This design was run with modified .lib files in place of the original ASAP7 PDK's. Gate delays, capacitances and power were changed (see the excerpt below), so these are not the results of the original ASAP7. The PDK's .lef, .gds and wire RC files are unchanged.

File: src/rtl/led_button_and_cascade.sv
// rtl/led_button_and_cascade.sv - pipelined AND-reduction of a button vector to one LED bit
// Optional feature macro: LED_BUTTON_STICKY_EN (adds latched out_sticky output)
module led_button_and_cascade #(
  parameter int LENGTH    = 8,
  parameter int PIPELINED = 1
) (
  input  logic              clock,
  input  logic              reset,
  input  logic [LENGTH-1:0] in,
  output logic              out,
  output logic              out_valid
`ifdef LED_BUTTON_STICKY_EN
  ,
  output logic              out_sticky
`endif
);

  // Width of the operand vector entering level lvl (level 0 is the input register).
  function automatic int width_at(input int lvl);
    int w;
    w = LENGTH;
    for (int i = 0; i < lvl; i++) begin
      w = (w + 1) / 2;
    end
    return w;
  endfunction

  // Bit offset of level lvl inside the flattened level bus.
  function automatic int offset_at(input int lvl);
    int o;
    o = 0;
    for (int i = 0; i < lvl; i++) begin
      o = o + width_at(i);
    end
    return o;
  endfunction

  localparam int L     = (LENGTH > 1) ? $clog2(LENGTH) : 0;
  localparam int LAT   = (PIPELINED != 0) ? L + 1 : 2;
  localparam int TOTAL = offset_at(L + 1);
  localparam logic [3:0] LAT_C = 4'(LAT);

  logic [LENGTH-1:0] in_q;
  logic [TOTAL-1:0]  bus;
  logic              tree_out;
  logic [3:0]        fill;

  // Stage 0: capture the input word every cycle, no handshake.
  always_ff @(posedge clock) begin
    if (reset) begin
      in_q <= '0;
    end else begin
      in_q <= in;
    end
  end

  assign bus[LENGTH-1:0] = in_q;

  genvar l;
  generate
    for (l = 1; l <= L; l++) begin : g_lvl
      localparam int WI = width_at(l - 1);
      localparam int WO = width_at(l);
      localparam int OI = offset_at(l - 1);
      localparam int OO = offset_at(l);

      logic [WI-1:0]   src;
      logic [2*WO-1:0] pad;
      logic [WO-1:0]   res;

      assign src = bus[OI+WI-1:OI];

      // An odd leftover operand is paired with a constant 1 so it passes through.
      if (WI % 2 == 1) begin : g_odd
        assign pad = {1'b1, src};
      end else begin : g_even
        assign pad = src;
      end

      // Pairwise AND of adjacent operands for this level.
      always_comb begin
        res = '0;
        for (int k = 0; k < WO; k++) begin
          res[k] = pad[2*k] & pad[2*k+1];
        end
      end

      if (PIPELINED != 0) begin : g_reg
        logic [WO-1:0] q;
        // Level register; cleared by reset so in-flight words are discarded.
        always_ff @(posedge clock) begin
          if (reset) begin
            q <= '0;
          end else begin
            q <= res;
          end
        end
        assign bus[OO+WO-1:OO] = q;
      end else begin : g_comb
        assign bus[OO+WO-1:OO] = res;
      end
    end
  endgenerate

  // The final level is a single bit at the top of the bus.
  assign tree_out = bus[TOTAL-1];

  generate
    if (PIPELINED != 0) begin : g_out_pipe
      assign out = tree_out;
    end else begin : g_out_comb
      logic out_r;
      // Single output register behind the combinational tree.
      always_ff @(posedge clock) begin
        if (reset) begin
          out_r <= 1'b0;
        end else begin
          out_r <= tree_out;
        end
      end
      assign out = out_r;
    end
  endgenerate

  // Fill counter: saturates once the pipeline holds only post-reset words.
  always_ff @(posedge clock) begin
    if (reset) begin
      fill <= 4'd0;
    end else if (fill != LAT_C) begin
      fill <= fill + 4'd1;
    end
  end

  assign out_valid = (fill == LAT_C);

`ifdef LED_BUTTON_STICKY_EN
  // Latch any observed high output until the next reset; reset has priority.
  always_ff @(posedge clock) begin
    if (reset) begin
      out_sticky <= 1'b0;
    end else if (out) begin
      out_sticky <= 1'b1;
    end
  end
`endif

endmodule

File: config.mk
export PLATFORM = asap7
export DESIGN_NAME = led_button_and_cascade
export DESIGN_NICKNAME = d
export VERILOG_FILES = /design/src/rtl/led_button_and_cascade.sv
export SDC_FILE = /design/constraint.sdc
export NUM_CORES = 1
export LEC_CHECK = 0
export BC_NLDM_LIB_FILES = /design/modified/asap7sc7p5t_AO_RVT_FF_nldm_211120.lib /design/modified/asap7sc7p5t_INVBUF_RVT_FF_nldm_220122.lib /design/modified/asap7sc7p5t_OA_RVT_FF_nldm_211120.lib /design/modified/asap7sc7p5t_SIMPLE_RVT_FF_nldm_211120.lib /design/modified/asap7sc7p5t_SEQ_RVT_FF_nldm_220123.lib
export BUFFER_PORTS_ARGS = -buffer_cell BUFx2_ASAP7_75t_R
export CORE_AREA = 1 1 5.1 5.3
export CORNER = BC
export DETAILED_ROUTE_END_ITERATION = 12
export DIE_AREA = 0 0 6.1 6.3
export PLACE_DENSITY = 0.77
export REMOVE_ABC_BUFFERS = 1
export SYNTH_ARGS = -nofsm -noshare
export SYNTH_HDL_FRONTEND = slang
export SYNTH_SLANG_ARGS = --single-unit
File: constraint.sdc
# times in ps, capacitances in fF
create_clock -name clock -period 260 [get_ports clock]
set_clock_uncertainty 15 [all_clocks]
set_input_delay 13 -clock clock [delete_from_list [all_inputs] [get_ports clock]]
set_output_delay 13 -clock clock [all_outputs]
set_load 0.5 [all_outputs]
File: asap7_excerpts/config.mk
# Excerpt of asap7/config.mk
# The design's config.mk overrides what is set with ?=.
export DONT_USE_CELLS          = *x1p*_ASAP7* *xp*_ASAP7*
export DONT_USE_CELLS          += SDF* ICG*
export MIN_ROUTING_LAYER       ?= M2
export MIN_CLK_ROUTING_LAYER   ?= M4
export MAX_ROUTING_LAYER       ?= M7
File: asap7_excerpts/tech.lef
# Excerpt of asap7/lef/asap7_tech_1x_201209.lef
LAYER M1
  TYPE ROUTING ;
  DIRECTION VERTICAL ;
  PITCH 0.036 ;
  WIDTH 0.018 ;
END M1
LAYER M2
  TYPE ROUTING ;
  DIRECTION HORIZONTAL ;
  WIDTH 0.018 ;
  PITCH 0.045 0.036 ;
END M2
LAYER M3
  TYPE ROUTING ;
  DIRECTION VERTICAL ;
  PITCH 0.036 ;
  WIDTH 0.018 ;
END M3
LAYER M4
  TYPE ROUTING ;
  DIRECTION HORIZONTAL ;
  PITCH 0.048 ;
  WIDTH 0.024 ;
END M4
LAYER M5
  TYPE ROUTING ;
  DIRECTION VERTICAL ;
  PITCH 0.048 ;
  WIDTH 0.024 ;
END M5
LAYER M6
  TYPE ROUTING ;
  DIRECTION HORIZONTAL ;
  PITCH 0.064 ;
  WIDTH 0.032 ;
END M6
LAYER M7
  TYPE ROUTING ;
  DIRECTION VERTICAL ;
  PITCH 0.064 ;
  WIDTH 0.032 ;
  TYPE ROUTING ;
  DIRECTION VERTICAL ;
END M7
# Excerpt of asap7/lef/asap7sc7p5t_28_R_1x_220121a.lef
SITE asap7sc7p5t
  CLASS CORE ;
  SIZE 0.054 BY 0.270 ;
END asap7sc7p5t
File: asap7_excerpts/setRC.tcl
# Excerpt of asap7/setRC.tcl
# Resistance in kohm and capacitance in fF, per um of wire. Final timing uses extracted values instead.
set_layer_rc -layer M2 -resistance 4.62311E-02 -capacitance 1.84542E-01
set_layer_rc -layer M3 -resistance 3.63251E-02 -capacitance 1.53955E-01
set_layer_rc -layer M4 -resistance 2.03083E-02 -capacitance 1.89434E-01
set_layer_rc -layer M5 -resistance 1.93005E-02 -capacitance 1.71593E-01
set_layer_rc -layer M6 -resistance 1.18619E-02 -capacitance 1.76146E-01
set_layer_rc -layer M7 -resistance 1.25311E-02 -capacitance 1.47030E-01
set_wire_rc -signal -resistance 3.23151E-02 -capacitance 1.73323E-01
set_wire_rc -clock -resistance 5.13971E-02 -capacitance 1.44549E-01
File: asap7_excerpts/modified/cells.lib
/* Modified .lib (not the original ASAP7 values) */
/* Excerpt of the modified library that the flow read. Cells: for some kinds of gate, the type with
   the most instances after synthesis of the first run. It also covers part of the worst setup path
   after layout of the first run. Some of that path's arcs have their delay table, with only the
   index points near the path's slews and loads. Further tables are examples, with their first few
   index points only. Units and nominal conditions, the same in each file, are given once. Other
   cells, attributes and tables are omitted. */
/* /design/modified/asap7sc7p5t_INVBUF_RVT_FF_nldm_220122.lib (modified) */
library (asap7sc7p5t_INVBUF_RVT_FF_nldm_211120) {
  delay_model : table_lookup;
  capacitive_load_unit (1,ff);
  leakage_power_unit : "1pW";
  time_unit : "1ps";
  voltage_unit : "1V";
  nom_voltage : 0.77;
  lu_table_template (delay_template_7x7_x1) {
    variable_1 : input_net_transition;
    variable_2 : total_output_net_capacitance;
  }
  cell (BUFx2_ASAP7_75t_R) {
    area : 0.0729;
    pin (Y) {
      direction : output;
      function : "A";
      max_capacitance : 92.16;
      timing () {
        related_pin : "A";
        timing_sense : positive_unate;
        timing_type : combinational;
        cell_rise (delay_template_7x7_x1) {
          index_1 ("5, 10");
          index_2 ("1.44, 2.88");
          values ( \
            "14.8863, 17.5691", \
            "16.675, 19.351" \
          );
        }
      }
    }
    pin (A) {
      direction : input;
      capacitance : 0.496256;
    }
  }
  cell (BUFx6f_ASAP7_75t_R) {
    area : 0.1458;
    leakage_power () {
      value : 435.753;
    }
    pin (Y) {
      direction : output;
      function : "A";
      max_capacitance : 184.32;
    }
    pin (A) {
      direction : input;
      capacitance : 1.14652;
    }
  }
  cell (INVx1_ASAP7_75t_R) {
    area : 0.04374;
    leakage_power () {
      value : 45.6627;
    }
    pin (Y) {
      direction : output;
      function : "!A";
      max_capacitance : 46.08;
      timing () {
        related_pin : "A";
        timing_sense : negative_unate;
        timing_type : combinational;
        cell_rise (delay_template_7x7_x1) {
          index_1 ("10, 20");
          index_2 ("0.72, 1.44");
          values ( \
            "4.16623, 5.52662", \
            "5.47239, 7.2794" \
          );
        }
      }
    }
    pin (A) {
      direction : input;
      capacitance : 0.574321;
    }
  }
}
/* /design/modified/asap7sc7p5t_OA_RVT_FF_nldm_211120.lib (modified) */
library (asap7sc7p5t_OA_RVT_FF_nldm_211120) {
  lu_table_template (delay_template_7x7_x1) {
    variable_1 : input_net_transition;
    variable_2 : total_output_net_capacitance;
  }
  cell (OA211x2_ASAP7_75t_R) {
    area : 0.11664;
    leakage_power () {
      value : 132.943;
    }
    pin (Y) {
      direction : output;
      function : "(A1 * B * C) + (A2 * B * C)";
      max_capacitance : 92.16;
      timing () {
        related_pin : "A1";
        timing_sense : positive_unate;
        timing_type : combinational;
        cell_rise (delay_template_7x7_x1) {
          index_1 ("5, 10, 20");
          index_2 ("1.44, 2.88, 5.76");
          values ( \
            "22.2629, 25.58, 31.0587", \
            "23.8955, 27.1026, 32.6077", \
            "27.0389, 30.3239, 35.8082" \
          );
        }
      }
    }
    pin (A1) {
      direction : input;
      capacitance : 0.449168;
    }
    pin (A2) {
      direction : input;
      capacitance : 0.473448;
    }
    pin (B) {
      direction : input;
      capacitance : 0.362724;
    }
    pin (C) {
      direction : input;
      capacitance : 0.371227;
    }
  }
}
/* /design/modified/asap7sc7p5t_SIMPLE_RVT_FF_nldm_211120.lib (modified) */
library (asap7sc7p5t_SIMPLE_RVT_FF_nldm_250407) {
  lu_table_template (delay_template_7x7) {
    variable_1 : input_net_transition;
    variable_2 : total_output_net_capacitance;
  }
  power_lut_template (power_template_7x7) {
    variable_1 : input_transition_time;
    variable_2 : total_output_net_capacitance;
  }
  cell (AND2x2_ASAP7_75t_R) {
    area : 0.08748;
    cell_leakage_power : 103.27;
    leakage_power () {
      value : 103.27;
    }
    pin (Y) {
      direction : output;
      function : "(A * B)";
      max_capacitance : 92.16;
      internal_power () {
        related_pin : "B";
        rise_power (power_template_7x7) {
          index_1 ("5, 10, 20");
          index_2 ("1.44, 2.88, 5.76");
          values ( \
            "1.06833, 1.104, 1.13834", \
            "1.05217, 1.08336, 1.12117", \
            "1.03184, 1.05113, 1.09163" \
          );
        }
      }
    }
    pin (A) {
      direction : input;
      capacitance : 0.463732;
    }
    pin (B) {
      direction : input;
      capacitance : 0.473149;
    }
  }
  cell (AND4x1_ASAP7_75t_R) {
    area : 0.10206;
    pin (Y) {
      direction : output;
      function : "(A * B * C * D)";
      max_capacitance : 46.08;
      timing () {
        related_pin : "D";
        timing_sense : positive_unate;
        timing_type : combinational;
        cell_rise (delay_template_7x7) {
          index_1 ("5, 10");
          index_2 ("0.72, 1.44");
          values ( \
            "18.525, 21.0079", \
            "19.0383, 21.5189" \
          );
        }
      }
    }
    pin (A) {
      direction : input;
      capacitance : 0.539224;
    }
    pin (B) {
      direction : input;
      capacitance : 0.503364;
    }
    pin (C) {
      direction : input;
      capacitance : 0.501931;
    }
    pin (D) {
      direction : input;
      capacitance : 0.516646;
    }
  }
  cell (NAND2x1_ASAP7_75t_R) {
    area : 0.08748;
    cell_leakage_power : 94.1994;
    leakage_power () {
      value : 94.1994;
    }
    pin (Y) {
      direction : output;
      function : "(!A) + (!B)";
      max_capacitance : 46.08;
      timing () {
        related_pin : "A";
        timing_sense : negative_unate;
        timing_type : combinational;
        cell_rise (delay_template_7x7) {
          index_1 ("5, 10, 20");
          index_2 ("0.72, 1.44, 2.88");
          values ( \
            "5.27336, 6.6349, 9.28152", \
            "6.38791, 7.75758, 10.4222", \
            "8.36012, 9.98981, 12.7595" \
          );
        }
      }
    }
    pin (A) {
      direction : input;
      capacitance : 0.809235;
    }
    pin (B) {
      direction : input;
      capacitance : 0.810412;
    }
  }
  cell (OR3x1_ASAP7_75t_R) {
    area : 0.08748;
    cell_leakage_power : 64.798;
    leakage_power () {
      value : 64.798;
    }
    pin (Y) {
      direction : output;
      function : "(A) + (B) + (C)";
      max_capacitance : 46.08;
      timing () {
        related_pin : "A";
        timing_sense : positive_unate;
        timing_type : combinational;
        cell_rise (delay_template_7x7) {
          index_1 ("5, 10");
          index_2 ("0.72, 1.44");
          values ( \
            "6.89002, 8.32561", \
            "7.86062, 9.29803" \
          );
        }
      }
      internal_power () {
        related_pin : "C";
        rise_power (power_template_7x7) {
          index_1 ("5, 10");
          index_2 ("0.72, 1.44");
          values ( \
            "0.425538, 0.439464", \
            "0.414944, 0.426018" \
          );
        }
      }
    }
    pin (A) {
      direction : input;
      capacitance : 0.542567;
    }
    pin (B) {
      direction : input;
      capacitance : 0.508945;
    }
    pin (C) {
      direction : input;
      capacitance : 0.536402;
    }
  }
  cell (XOR2x2_ASAP7_75t_R) {
    area : 0.16038;
    cell_leakage_power : 140.371;
    leakage_power () {
      value : 140.371;
    }
    pin (Y) {
      direction : output;
      function : "(A * !B) + (!A * B)";
      max_capacitance : 92.16;
      timing () {
        related_pin : "A";
        timing_sense : non_unate;
        timing_type : combinational;
        cell_rise (delay_template_7x7) {
          index_1 ("5, 10");
          index_2 ("1.44, 2.88, 5.76");
          values ( \
            "23.0015, 25.5757, 29.9579", \
            "24.4626, 27.0409, 31.4222" \
          );
        }
      }
    }
    pin (A) {
      direction : input;
      capacitance : 0.677162;
    }
    pin (B) {
      direction : input;
      capacitance : 0.735583;
    }
  }
}
/* /design/modified/asap7sc7p5t_SEQ_RVT_FF_nldm_220123.lib (modified) */
library (asap7sc7p5t_SEQ_RVT_FF_nldm_220123) {
  lu_table_template (delay_template_7x7) {
    variable_1 : input_net_transition;
    variable_2 : total_output_net_capacitance;
  }
  power_lut_template (passive_power_template_7x1) {
    variable_1 : input_transition_time;
  }
  cell (DFFHQNx1_ASAP7_75t_R) {
    area : 0.2916;
    leakage_power () {
      value : 155.219;
    }
    pin (QN) {
      direction : output;
      function : "IQN";
      max_capacitance : 46.08;
      timing () {
        related_pin : "CLK";
        timing_sense : non_unate;
        timing_type : rising_edge;
        cell_fall (delay_template_7x7) {
          index_1 ("20, 40");
          index_2 ("1.44, 2.88, 5.76");
          values ( \
            "26.0215, 29.7732, 35.5334", \
            "28.5703, 32.3211, 38.0812" \
          );
        }
      }
    }
    pin (CLK) {
      direction : input;
      capacitance : 0.459369;
      internal_power () {
        when : "(!D * !QN)";
        fall_power (passive_power_template_7x1) {
          index_1 ("5, 10, 20");
          values ( \
            "1.05111, 1.04263, 1.03507" \
          );
        }
      }
    }
    pin (D) {
      direction : input;
      capacitance : 0.546788;
    }
    ff (IQN,IQNN) {
      clocked_on : "CLK";
      next_state : "!D";
    }
  }
}
(results with the modified .lib)
## Word level (Yosys, flattened, before mapping)

Index checks and enable logic that the tools add are counted.

| storage, ports and cells | value |
|---|---|
| memories | 0 |
| bits in registers | 19 |
| bits of input ports | 10 |
| memory bits (read-only) | 0 |
| bits in latches | 0 |
| memory bits (writable) | 0 |
| word-level logic and storage cells | 15 |
| output and inout port bits | 2 |

| operators by class | value |
|---|---|
| bitwise gates (word level) | 7 |
| magnitude comparators | 0 |
| equality and inequality tests | 2 |
| multiply operators | 0 |
| shift-type cells | 0 |
| $add $sub $neg | 1 |
| divide/modulo/power cells | 0 |
| reductions and logical operators | 0 |
| mux-type cells | 0 |

Operator list:

| cell | number |
|---|---|
| bitwise AND 1 bit | 7 |
| adder 4 x 1 -> 4 bit (second input constant) | 1 |
| equality test 4 x 3 -> 1 bit (second input constant) | 1 |
| inequality test 4 x 3 -> 1 bit (second input constant) | 1 |

## Longest topological paths before layout

Gate-level depths: netlist of the first run.

| logic depth | value |
|---|---|
| word-level depth | 1 |
| gate-level depth with buffers | 3 |
| depth with buffers taken out | 3 |

## Least setup slack after synthesis of the first run

OpenSTA, ideal clock, no wires.

| timing path | value |
|---|---|
| path kind | register -> register |
| start point | register fill[1] |
| end point | register fill[3] |
| period minus slack after synthesis | 102.1 ps |
| required time | 235.3 ps |
| setup time | 9.7 ps |
| slack | 157.9 ps |
| stages on the path, launching flop included | 4 |
| arrival time | 77.4 ps |
| path buffers | 0 |
| path through | DFFHQNx1 -> OR3x1 -> XOR2x2 -> AND2x2 |

| between the ends | value |
|---|---|
| cells in the longest elaborated chain, start to end | 1 |
| elaborated cells on any way between the ends | 2 |
| those cells by class | 1 x add/sub; 1 x eq/ne |

RTL lines:

| element | line | text |
|---|---|---|
| start: declaration | 46 | `logic [3:0] fill;` |
| start signal: assignment | 130 | `fill <= fill + 4'd1;` |
| adder 4 x 1 -> 4 bit / inequality test 4 x 3 -> 1 bit (equally long branches) | 130, 129 |  |

Several ways; a longest one is shown, not always the timed one.
A chain may end at the register's enable or synchronous reset.

## Worst setup path in the final report of the first run

| timing path | value |
|---|---|
| start point | register fill[2] |
| end point | output port out_valid |

| between the ends | value |
|---|---|
| cells in the longest elaborated chain, start to end | 1 |

RTL lines:

| element | line | text |
|---|---|---|
| equality test 4 x 3 -> 1 bit | 134 | `assign out_valid = (fill == LAT_C);` |
| end: declaration | 11 | `output logic out_valid` |

No other way between the ends.

## Cells and area after synthesis of the first run, for the excerpt's cell types

Instances and area:

| library cell | number | total area (um^2) |
|---|---|---|
| DFFHQNx1 | 19 | 5.540 |
| AND2x2 | 10 | 0.875 |
| INVx1 | 9 | 0.394 |
| OR3x1 | 8 | 0.700 |
| XOR2x2 | 2 | 0.321 |
| BUFx6f | 1 | 0.146 |
| OA211x2 | 1 | 0.117 |
| AND4x1 | 1 | 0.102 |
| NAND2x1 | 1 | 0.087 |
| BUFx2 | 1 | 0.073 |
| other types (3) | 3 | 0.262 |
| total | 56 | 8.617 |

## Worst setup path after layout of the first run, arc by arc

With extracted wires. A load is pins plus wire; the timer also models wire resistance, so a delay can differ from the table's value at that load.

| launch | value |
|---|---|
| path kind | register -> output |
| clock arrival at the launching flip-flop | 37.7 ps |

Arcs:

| library cell | pins | edges | wire delay to the input (ps) | slew at the input (ps) | load capacitance (fF) | cell delay (ps) | output arrival (ps) |
|---|---|---|---|---|---|---|---|
| DFFHQNx1 | CLK -> QN | rise -> fall | 0.0 | 25.2 | 3.20 | 31.0 | 68.7 |
| INVx1 | A -> Y | fall -> rise | 0.1 | 17.4 | 0.58 | 4.8 | 73.7 |
| AND4x1 | D -> Y | rise -> rise | 0.0 | 5.4 | 0.68 | 18.4 | 92.1 |
| BUFx2 | A -> Y | rise -> rise | 0.1 | 8.6 | 0.59 | 14.6 | 106.8 |

| end of the path | value |
|---|---|
| arrival time | 106.8 ps |
| required time | 232.0 ps |
| slack | 125.2 ps |

(results with the modified .lib)
==> run metrics, run 1 <==
outcome finished clean; Avg Vias per Cell 4.460; final hold violations 0; element type at the critical path start flip-flop; grt total ovfl 0; Mapped Area 8.617 sq um; CTS buffer count 3; FF+latch area roughly 5.5 sq um; Core Rows 15; number of global-route vias before repair 610; first-pass GRT wire length 224 um; die area 38.43 sq um; Unique masters post-synth 13; largest fanout on the critical path 4; Reg2Reg Depth 3; routed wl M4 12 um; Clock Root Buffer BUFx2; Post-layout nets between 100 and 150; design area around 12 sq um; detailed-router iteration count before antenna repair 3; cts repair resizes 0; final worst slack 125.2 ps; period utilization 0.5186; Hold Path Class flip-flop to flip-flop; Final min period roughly 130 ps; register area share after synthesis 0.6430; fill count 70; Max Cap Viol 0; die width 6.100 um; ANT cells 0; antenna-violating nets left 0; share of cells above drive strength 1 0.5833; initial detailed-routing violation count 3; global placer's final weighted congestion 0.4641; Post-DP Area 10.07 sq um; worst slew pin tran 25.18 ps; Clock transition at path regs 25 ps; Final Core Density 0.7618; hold path depth 2; core box area around 16 sq um; Leakage Power 8.937 nW; simple-gate area share of the yosys netlist 0.2149; Post-CTS Setup Repair Bufs 0; largest family of logic cells by synthesized area simple AND/OR/NAND/NOR gates; required time worst endpoint 232 ps; area of the multi-input gates 2.406 sq um; Layout area overhead 45.01%; initial cell density of the core 0.5254; io pins 12; Synth warnings 1; CTS Buffer Depth 2; M2 Wirelength 44 um; drt drc 0; Slew Limit Fails 0; routed wire length 132 um; Die H roughly 6.3 um; Tot GR Track Use 0.04860; CTS tree done; compound-gate portion of the synthesized area 0.02707; port buffer count 11; most frequent cells in the layout BUFx2, DFFHQNx1, AND2x2, INVx1, OR3x1; Max Freq 7416 MHz; relative slew slack 0.9213; post-synthesis adder-cell area fraction 0; pre-CTS WS 156.1 ps; Synth Instances 56; M3 wire len 71 um; H-tree level count 1; DP Wirelength 69.10 um; XOR/XNOR Fraction of Synth Area 0.03723; FF+latch count, synth 19; CP endpoint kind output port; category of the most critical setup path flip-flop to output port; via count approximately 560; Worst EP arrival approximately 110 ps; unrepaired setup endpoints after global routing no; largest net degree at the start of global routing 13; power per cell area around 22,000 nW/um^2; CTS Sinks 19; commonest non-fill, non-tap cell in the layout BUFx2; setup TNS 0 ps; Syn Area/Cell 0.1539 sq um; Max rail drop VDD about 8 mV; DR WL/cell 1.048 um; cts hold-fix bufs 27; final setup violation count 0; worst skew pair latency 37 ps; Max Used Layer M5
[state kept, by name, indices dropped and copies added, names as in the netlist]
signal,count
out,1
fill,4
g_lvl.g_reg.q,6
g_lvl.pad,8
[Yosys cell counts, drive strengths merged]
master,n,area [sq um]
NAND2,1,0.08748
AND3,1,0.08748
XOR2,2,0.3208
DFFHQN,19,5.540
BUF,2,0.2187
AND4,1,0.1021
AND2,10,0.8748
OR3,8,0.6998
OA211,1,0.1166
OAI21,1,0.1166
INV,10,0.4520
[through the flow]
step	hold slack, ps	std cells	total power, mW
after global placement	7.907	95	0.1926
after CTS	6.797	126	0.2798
after global routing	7.154	126	0.2866
final	6.572	126	0.2809
after floorplan	0.4540	54	0.1876
after detailed placement	8.292	95	0.1928
[per-layer routing]
| layer | up-vias | track usage |
|---|---|---|
| M7 | - | 0 |
| M6 | 0 | 0 |
| M5 | 0 | 0.02285 |
| M4 | 5 | 0.03211 |
| M3 | 20 | 0.1025 |
| M2 | 288 | 0.07996 |
| M1 | 249 | - |
[critical path: stages (launching register included)]
cell and delay (ps):
DFFHQNx1 31, INVx1 5, AND4x1 18, BUFx2 15
[cell type report]
class                   count  area share
repair buffers             38      0.2217
inverters                  10     0.03617
flip-flops and latches     19      0.4434
well taps                  30     0.07001
clock buffers               4     0.03617
multi-input cells          25      0.1925
[final timing paths]
path	from	end	slack, ps
setup reg to reg	fill[1]$_SDFFE_PP0P_	fill[3]$_SDFFE_PP0P_	159
hold / removal	g_lvl[2].g_reg.q[0]$_SDFF_PP0_	out$_SDFF_PP0_	7
setup / recovery	fill[2]$_SDFFE_PP0P_	out_valid	125
hold reg to reg	g_lvl[2].g_reg.q[0]$_SDFF_PP0_	out$_SDFF_PP0_	7
[where the power goes]
| group | switching (mW) | internal, mW |
|---|---|---|
| Combinational | 0.00652 | 0.0234 |
| Clock | 0.0305 | 0.0527 |
| Sequential | 0.00324 | 0.165 |
[cell families after synthesis]
logic type	Yosys count
AO/OA/AOI/OAI	2
XOR/XNOR	2
AND/OR/NAND/NOR	21
flip-flops	19
buffers and inverters	12
Note: power is estimated with default switching activity, not from simulation.
==> run 2: changes to the inputs <==
Settings changed: CORE_AREA 1 1 5.1 5.3 to not set, CORE_MARGIN set to 1, CORE_UTILIZATION set to 47, DIE_AREA 0 0 6.1 6.3 to not set, PLACE_DENSITY 0.77 to 0.73.
Clock period 260 ps to 112 ps, I/O delays scaled along.
(results with the modified .lib)
==> run 2 against run 1 <==
The run now ends with setup timing unresolved. Sequential power grew 130%. Core utilization down 1.2 points. Count of clock-buffer cells in the layout unchanged. Combinational power increased to 2.7 times the previous value. Non-clock buffer count grew 3. Clock power up 130%. Via count rose by 0.71%. Total power increased by 140%. Largest cell class unchanged. Setup slack worse by 140 ps. Register-to-register slack worse by 160 ps. First-iteration DRC count grew 33%.
==> run metrics, run 2 (synthesis gave the netlist of run 1 again) <==
outcome finished, violations left; failing checks setup timing; Core Rows 15; die width about 6.3 um; share of cells above drive strength 1 0.5960; ANT cells 0; Avg Vias per Cell 4.388; required time worst endpoint 91 ps; power per cell area 51,950 nW/um^2; core box area 17.06 sq um; routed wire length ~130 um; most frequent cells in the layout BUFx2, DFFHQNx1, AND2x2, INVx1, OR3x1; die area 39.45 sq um; largest net degree at the start of global routing 13; largest fanout on the critical path 2; Internal 0.5683 mW; Post-DP Area 10.25 sq um; unrepaired setup endpoints after global routing yes; Slew Limit Fails 0; element type at the critical path start flip-flop; Placed Instances 97; drt drc 0; Slowest-stage cell, CP DFFHQNx1; pre-CTS WS 8.854 ps; port buffer count 11; DR WL/cell 1.023 um; final worst slack -18.86 ps; Max Freq roughly 7600 MHz; category of the most critical setup path flip-flop to output port; Die H 6.281 um; Reg power frac 0.584; Reg2Reg Depth 4; relative slew slack 0.9190; Final min period 130.9 ps; area of the multi-input gates 2.406 sq um; RR Startpoint fill[1]$_SDFFE_PP0P_; fill count between 70 and 80; CTS buffer count 3; antenna-violating nets left 0; crit path to out_valid; Setup crit start fill[1]$_SDFFE_PP0P_; Gate power share 0.124; Slowest Stage Delay on Critical Path 27 ps; H-tree level count 1; initial detailed-routing violation count 4; Max Cap Viol 0; Hold Path Class input pin to flip-flop; grt total ovfl 0; Critical R2R Capture fill[3]$_SDFFE_PP0P_; Layout area overhead 48.39%; Worst EP arrival 110 ps; CTS tree done; Clock transition at path regs 24 ps; io pins 12; worst slew pin tran 25.93 ps; design area 12.79 sq um; detailed-router iteration count before antenna repair 3; period utilization 1.168; Leakage Power approximately 9.6 nW; number of global-route vias before repair 627; Clock Root Buffer BUFx2; DP Wirelength roughly 67 um; crit-path cells BUFx3 > AND4x1 > BUFx3; Post-layout nets 110; commonest non-fill, non-tap cell in the layout BUFx2; final setup violation count 1; flop2flop setup slack 2 ps; global placer's final weighted congestion 0.4679; Tot GR Track Use 0.04796; initial cell density of the core 0.5051; worst skew pair latency between 30 and 40 ps; final hold violations 0; hold path depth 5; Max rail drop VDD between 10 and 15 mV; Sw Share 0.1444; max reg flops 8; final cell count without fillers 129; Clock power frac 0.293; via count 566; sw power about 0.096 mW; FF+latch area 5.540 sq um; CTS Sinks 19; CTS Buffer Depth 2; CP endpoint kind output port; total chip power 0.6642 mW; first-pass GRT wire length between 200 and 250 um; Final Core Density 0.7496; most used cell, CP BUFx3
[run 2: cell count changes in the layout (fill, tap and decap cells not counted)]
cell,previous run,this run
BUFx3,0,5
BUFx2,41,39
[run 2: critical path, delay by kind of cell, from the launching register on]
kind	cells	cell delay, ps
DFF	1	27
and+or+nand+nor	1	17
buffers and inverters	2	29
[run 2: repair_timing]
item                       CTS  global route
hold endpoints to repair    19             0
setup buffers                2             0
resized for setup            1             0
pin swaps                    1             1
hold buffers                26             0
gates cloned                 0             0
setup endpoints to repair    1             2
[run 2: layer usage]
metal	routed length [um]	global-route usage	part of all wire
M2	48	0.08161	0.36
M3	66	0.09850	0.50
M4	11	0.03093	0.083
M5	4	0.02424	0.030
M6	0	0	0
M7	0	0	0
[run 2: power groups by stage]
stage,registers (mW),clock network [mW],logic [mW]
floorplan,0.403,0,0.0328
global placement,0.402,0,0.0500
detailed placement,0.402,0,0.0501
CTS,0.387,0.194,0.0809
global route,0.388,0.204,0.0851
finish,0.388,0.195,0.0821
[run 2: area by class of cell]
| class | count | area share |
|---|---|---|
| inverters | 10 | 0.03535 |
| multi-input cells | 25 | 0.1881 |
| repair buffers | 41 | 0.2395 |
| well taps | 30 | 0.06841 |
| flip-flops and latches | 19 | 0.4333 |
| clock buffers | 4 | 0.03535 |
[run 2: worst min path at each step]
stage	slack (ps)	to	start
floorplan	-7	g_lvl[1].g_reg.q[0]$_SDFF_PP0_	reset
global placement	7	g_lvl[1].pad[3]$_SDFF_PP0_	in[3]
detailed placement	7	g_lvl[1].pad[7]$_SDFF_PP0_	in[7]
CTS	1	fill[2]$_SDFFE_PP0P_	reset
global route	2	fill[2]$_SDFFE_PP0P_	reset
finish	2	fill[2]$_SDFFE_PP0P_	reset
[run 2: metrics by stage]
step	hold slack (ps)	TNS (ps)
final	1.526	-18.86
after detailed placement	7.309	0
after global placement	7.186	0
after floorplan	-6.946	0
after global routing	1.713	-23.95
after CTS	1.242	-18.89
